$ cat config.mk
export PLATFORM = ihp-sg13g2
export DESIGN_NAME = qubit_measure
export DESIGN_NICKNAME = d
export VERILOG_FILES = /design/src/rtl/qubit_measure.sv
export SDC_FILE = /design/constraint.sdc
export NUM_CORES = 2
export LEC_CHECK = 0
export CORE_ASPECT_RATIO = 1.4
export CORE_MARGIN = 35
export CORE_UTILIZATION = 40
export DETAILED_ROUTE_END_ITERATION = 10
export DONT_BUFFER_PORTS = 1
export PLACE_DENSITY_LB_ADDON = 0.25
export REMOVE_ABC_BUFFERS = 1
export SLEW_MARGIN = 20
export SYNTH_ARGS = -nofsm -noshare
export SYNTH_HDL_FRONTEND = slang
export SYNTH_SLANG_ARGS = --single-unit
$ cat constraint.sdc
create_clock -name clk -period 4.86 [get_ports clk]
set_input_delay 0.486 -clock clk [delete_from_list [all_inputs] [get_ports clk]]
set_output_delay 0.486 -clock clk [all_outputs]
set_load 0.005 [all_outputs]
$ cat src/rtl/qubit_measure.sv
// Born-rule measurement of one real amplitude pair: squares the amplitudes,
// draws an outcome from a Galois LFSR and streams the collapsed basis state.
`ifndef FIXED_WIDTH
`define FIXED_WIDTH 16
`endif
`ifndef SCALE_FACTOR
`define SCALE_FACTOR 16384
`endif

module qubit_measure #(
  parameter int          WIDTH      = `FIXED_WIDTH,
  parameter int          FRAC       = $clog2(`SCALE_FACTOR),
  parameter logic [31:0] LFSR_RESET = 32'h0000_0001
) (
  input  logic                    clk,
  input  logic                    rst,
  input  logic                    in_valid,
  output logic                    in_ready,
  input  logic signed [WIDTH-1:0] in_amp0,
  input  logic signed [WIDTH-1:0] in_amp1,
  input  logic                    seed_load,
  input  logic [31:0]             seed,
  output logic                    out_valid,
  input  logic                    out_ready,
  output logic                    out_bit,
  output logic signed [WIDTH-1:0] out_amp0,
  output logic signed [WIDTH-1:0] out_amp1,
  output logic signed [WIDTH-1:0] out_prob0,
  output logic                    out_err
);

  typedef enum logic [1:0] {IDLE = 2'd0, SQUARE = 2'd1, SAMPLE = 2'd2, DONE = 2'd3} state_t;

  localparam logic [31:0]             TAPS    = 32'h8020_0003;
  localparam logic signed [WIDTH-1:0] ONE     = WIDTH'(`SCALE_FACTOR);
  localparam logic [WIDTH-1:0]        SAT_MAX = {1'b0, {(WIDTH-1){1'b1}}};

  // Squared amplitude rescaled to FRAC bits, clipped to the largest positive value.
  function automatic logic [WIDTH-1:0] square_sat(input logic signed [WIDTH-1:0] a);
    logic signed [2*WIDTH-1:0] ext;
    logic signed [2*WIDTH-1:0] prod;
    logic [2*WIDTH-1:0]        shifted;
    ext     = {{WIDTH{a[WIDTH-1]}}, a};
    prod    = ext * ext;
    shifted = $unsigned(prod >>> FRAC);
    if (|shifted[2*WIDTH-1:WIDTH-1]) begin
      return SAT_MAX;
    end else begin
      return shifted[WIDTH-1:0];
    end
  endfunction

  function automatic logic [31:0] lfsr_step(input logic [31:0] v);
    return v[0] ? ((v >> 1) ^ TAPS) : (v >> 1);
  endfunction

  state_t                    state_r, state_next_s;
  logic [31:0]               lfsr_r;
  logic signed [WIDTH-1:0]   amp0_r, amp1_r;
  logic [WIDTH-1:0]          p0_r, p1_r;
  logic                      in_ready_r, out_valid_r;
  logic                      in_fire_s;
  logic [WIDTH:0]            sum_s, r_s;
  logic [FRAC+WIDTH:0]       scaled_s;
  logic                      bit_s;

  assign in_fire_s = in_valid & in_ready_r;
  assign in_ready  = in_ready_r;
  assign out_valid = out_valid_r;

  // Uniform draw scaled into [0, sum) and compared against P(0).
  always_comb begin
    sum_s    = {1'b0, p0_r} + {1'b0, p1_r};
    scaled_s = {{(WIDTH+1){1'b0}}, lfsr_r[FRAC-1:0]} * {{FRAC{1'b0}}, sum_s};
    r_s      = scaled_s[FRAC+WIDTH:FRAC];
    bit_s    = (r_s < {1'b0, p0_r}) ? 1'b0 : 1'b1;
  end

  // Next-state logic.
  always_comb begin
    state_next_s = state_r;
    case (state_r)
      IDLE:    state_next_s = in_fire_s ? SQUARE : IDLE;
      SQUARE:  state_next_s = SAMPLE;
      SAMPLE:  state_next_s = DONE;
      DONE:    state_next_s = (out_valid_r & out_ready) ? IDLE : DONE;
      default: state_next_s = IDLE;
    endcase
  end

  // State register; handshake flags are registered from the next state.
  always_ff @(posedge clk) begin
    if (rst) begin
      state_r     <= IDLE;
      in_ready_r  <= 1'b0;
      out_valid_r <= 1'b0;
    end else begin
      state_r     <= state_next_s;
      in_ready_r  <= (state_next_s == IDLE);
      out_valid_r <= (state_next_s == DONE);
    end
  end

  // Datapath, LFSR and result registers (results only change in SAMPLE).
  always_ff @(posedge clk) begin
    if (rst) begin
      lfsr_r    <= LFSR_RESET;
      amp0_r    <= '0;
      amp1_r    <= '0;
      p0_r      <= '0;
      p1_r      <= '0;
      out_bit   <= 1'b0;
      out_amp0  <= '0;
      out_amp1  <= '0;
      out_prob0 <= '0;
      out_err   <= 1'b0;
    end else begin
      case (state_r)
        IDLE: begin
          if (seed_load) begin
            lfsr_r <= (seed == 32'h0000_0000) ? 32'h0000_0001 : seed;
          end
          if (in_fire_s) begin
            amp0_r <= in_amp0;
            amp1_r <= in_amp1;
          end
        end
        SQUARE: begin
          p0_r <= square_sat(amp0_r);
          p1_r <= square_sat(amp1_r);
        end
        SAMPLE: begin
          lfsr_r    <= lfsr_step(lfsr_r);
          out_prob0 <= $signed(p0_r);
          if (sum_s == '0) begin
            out_err  <= 1'b1;
            out_bit  <= 1'b0;
            out_amp0 <= '0;
            out_amp1 <= '0;
          end else begin
            out_err  <= 1'b0;
            out_bit  <= bit_s;
            out_amp0 <= bit_s ? '0 : ONE;
            out_amp1 <= bit_s ? ONE : '0;
          end
        end
        DONE: begin
          lfsr_r <= lfsr_r;
        end
        default: begin
          lfsr_r <= lfsr_r;
        end
      endcase
    end
  end

endmodule

==> impl_metrics.env <==
export IMPL_io_buffers=0
export IMPL_dr_wl_metal3_um=85600
export IMPL_fin_ws_ns=-0.574
export IMPL_cts_tree="built"
export IMPL_clk_pin_slew_ns=0.03
export IMPL_power_density_nw_per_um2=73.4
export IMPL_yosys_mux_area_fraction_pct=2.03
export IMPL_p_leak_nw=6660
export IMPL_drt_metal2_wl_um=118000
export IMPL_ys_ff_latch=116
export IMPL_rows=138
export IMPL_crit_buf_inv=7
export IMPL_first_pass_iters=7
export IMPL_n_tap_cell=0
export IMPL_tightest_slew_ns=0.748
export IMPL_wire_per_inst_um=24.8
export IMPL_track_usage_pct=10.5
export IMPL_hold_path_class="input pin to flop"
export IMPL_ff2ff_path_depth=37
export IMPL_synth_compound_area_share_pct=24.2
export IMPL_holdPathStages=1
export IMPL_grt_pass1_wl_um=338000
export IMPL_skew_ns=0.0401
export IMPL_metal4_length_um=24100
export IMPL_fill_cells=12717
export IMPL_cts_buffers=49
export IMPL_ant_nets=0
export IMPL_ctsLongestPathBuffers=3
export IMPL_synth_cell_types=42
export IMPL_fmax_mhz=184
export IMPL_grt_max_degree=95
export IMPL_hold_buffers=0
export IMPL_cts_max_level=5
export IMPL_tns_ns=-1.14
export IMPL_die_w_um=447
export IMPL_cpMostUsedCell="xnor2_1"
export IMPL_dp_hpwl_um=192000
export IMPL_grt_pass1_vias=49987
export IMPL_cp_max_fo=7
export IMPL_startpoint_type="flop"
export IMPL_synth_area_per_cell_sq_um=10.5
export IMPL_cpMaxStageDelayCell="nor4_2"
export IMPL_min_period_ns=5.43
export IMPL_path_depth=37
export IMPL_synthesis_area_sq_um=79400
export IMPL_slew_headroom_pct=70.1
export IMPL_ios=121
export IMPL_initialDrtViolationCount=4240
export IMPL_final_setup_viol_count=2
export IMPL_via_count=56110
export IMPL_final_hold_violation_count=0
export IMPL_slew_viol_final=0
export IMPL_synth_top_cell_area_share_pct=15.0
export IMPL_grt_remaining_overflow=0
export IMPL_yosys_area_share_xor_xnor_pct=21.6
export IMPL_drive_gt1_share_pct=8.83
export IMPL_cts_root_buf="buf_16"
export IMPL_finalNetCount=9268
export IMPL_peakVddDrop_uv=6580
export IMPL_worstHoldStart="rst"
export IMPL_yosysWarnings=1
export IMPL_yosysTopAreaCell="xnor2_1"
export IMPL_yosys_area_share_simple_pct=32.0
export IMPL_cp_startpoint="p0_r[1]$_SDFFE_PP0P_"
export IMPL_synthToLayoutAreaGrowth_pct=20.0
export IMPL_rsz0062_at_grt="yes"
export IMPL_path_class="flop to flop"
export IMPL_drcViolationCount=0
export IMPL_slowest_delay_ns=0.24
export IMPL_synth_comb_area_leader="simple AND/OR/NAND/NOR gates"
export IMPL_routed_wirelength_um=228000
export IMPL_cp_required_ns=5.05
export IMPL_cp_arrival_ns=5.62
export IMPL_gp_congestion=0.590
export IMPL_violations="max-fanout violations, negative setup slack"
export IMPL_status="finished with violations"
export IMPL_clk_latency_ns=0.33
export IMPL_n_antenna_cell=0
export IMPL_crit_family="simple AND/OR/NAND/NOR gates"
export IMPL_ys_seq_area_share_pct=7.16
export IMPL_die_h_um=597
export IMPL_fin_util_pct=48.6
export IMPL_grt_antenna_before_repair=2
export IMPL_clock_sinks=116
export IMPL_fin_hold_ws_ns=0.263
export IMPL_drv_fanout=1
export IMPL_initial_core_util_pct=40.5
export IMPL_coreArea_sq_um=196000
export IMPL_yosys_top_cells_area="xnor2_1 (15%), nand2_1 (9.2%), o21ai_1 (8.4%)"
export IMPL_end_kind="flop"
export IMPL_dieArea_sq_um=267000
export IMPL_r2r_start="p0_r[1]$_SDFFE_PP0P_"
export IMPL_layout_common_cells="buf_1 (2008), nand2_1 (951), xnor2_1 (821)"
export IMPL_layout_commonest_cell="buf_1"
export IMPL_maxCapViolCount=0
export IMPL_syn_inst=7557
export IMPL_fin_crit_sh_pct=112
export IMPL_top_layer_used="Metal5"
export IMPL_vias_per_cell=6.09
==> where the power goes <==
group | switching [W] | internal (W)
registers | 0.0000677 | 0.00141
logic | 0.00201 | 0.00145
clock network | 0.000583 | 0.00147
total | 0.00266 | 0.00433
==> stage by stage <==
stage	instance area [sq um]	std cells	total power, W	setup WS [ns]
after CTS	91500	8932	0.00680	-0.470
after detailed placement	88300	8777	0.00471	-0.623
after global placement	88300	8776	0.00466	-0.615
after global routing	95300	9209	0.00741	-1.01
final	95300	9209	0.00699	-0.574
after floorplan	71300	6642	0.00330	-1.49
==> synth_stat cells <==
library cell,instances
nand2_1,1009
xnor2_1,821
buf_1,749
o21ai_1,738
a21oi_1,657
nor2_1,610
xor2_1,363
nand3_1,205
a21o_1,203
inv_1,203
and2_1,201
buf_2,199
a22oi_1,175
nor3_1,167
nand2b_1,157
a221oi_1,135
or2_1,125
dfrbpq_1,116
nand4_1,112
nor2b_1,100
nor4_1,91
mux2_1,89
buf_4,83
and3_1,61
nand3b_1,40
or3_1,35
and4_1,32
buf_8,27
or4_1,18
nor3_2,7
a21oi_2,6
nor2_2,5
nor4_2,5
nand2_2,4
buf_16,2
a21o_2,1
inv_2,1
nand2b_2,1
nor2b_2,1
or4_2,1
tiehi,1
tielo,1
==> timing repair <==
| item | 4_1_cts | 5_1_grt |
|---|---|---|
| pin swaps | 76 | 388 |
| gates cloned | 0 | 0 |
| gates resized for setup | 49 | 366 |
| endpoints found under the setup margin | 25 | 32 |
| setup buffers | 95 | 296 |
==> area by class of cell <==
type | instances | area, sq um | share of cell area (%)
multi-input cells | 6175 | 64500 | 67.7
repair buffers | 2506 | 20600 | 21.6
clock inverters | 12 | 65.3 | 0.0685
clock buffers | 49 | 2220 | 2.33
tie cells | 147 | 1070 | 1.12
inverters | 204 | 1120 | 1.17
flip-flops and latches | 116 | 5730 | 6.01
==> cells by family after synthesis <==
kind of cell,after synthesis
other,2
flip-flops,116
AND/OR/NAND/NOR,2987
buffers and inverters,1264
XOR/XNOR,1184
AO/OA/AOI/OAI,1915
multiplexers,89
==> state kept, by name, summed over array words and instances (netlist names), 2 cells and up <==
name / count
lfsr_r: 32
amp0_r: 16
amp1_r: 16
out_prob0: 15
p0_r: 15
p1_r: 15
state_r: 2
==> per-layer routing <==
metal / vias up / track usage, %
Metal4: 64 / 1.48
Metal1: 28347 / -
Metal5: - / 0
Metal3: 2718 / 14.4
Metal2: 24981 / 27.5
==> final timing paths <==
| path | endpoint | slack, ns |
|---|---|---|
| worst min-delay path | amp0_r[9]$_SDFFE_PP0P_ | 0.26 |
| worst max-delay path | out_bit$_SDFFE_PP0P_ | -0.57 |
| worst max register to register | out_bit$_SDFFE_PP0P_ | -0.57 |
| worst min register to register | lfsr_r[15]$_SDFFE_PP0P_ | 0.31 |
==> worst register-to-register path, delay by kind of cell (launching register included) <==
kind,cells,stage delay [ns]
and+or+nand+nor,11,1.67
AOI/OAI and AO/OA,10,1.33
xor gates and xnor gates,8,1.11
buffers and inverters,7,0.82
DFF,1,0.19
muxes,1,0.16
No activity file was read; power rests on OpenSTA's default activity.
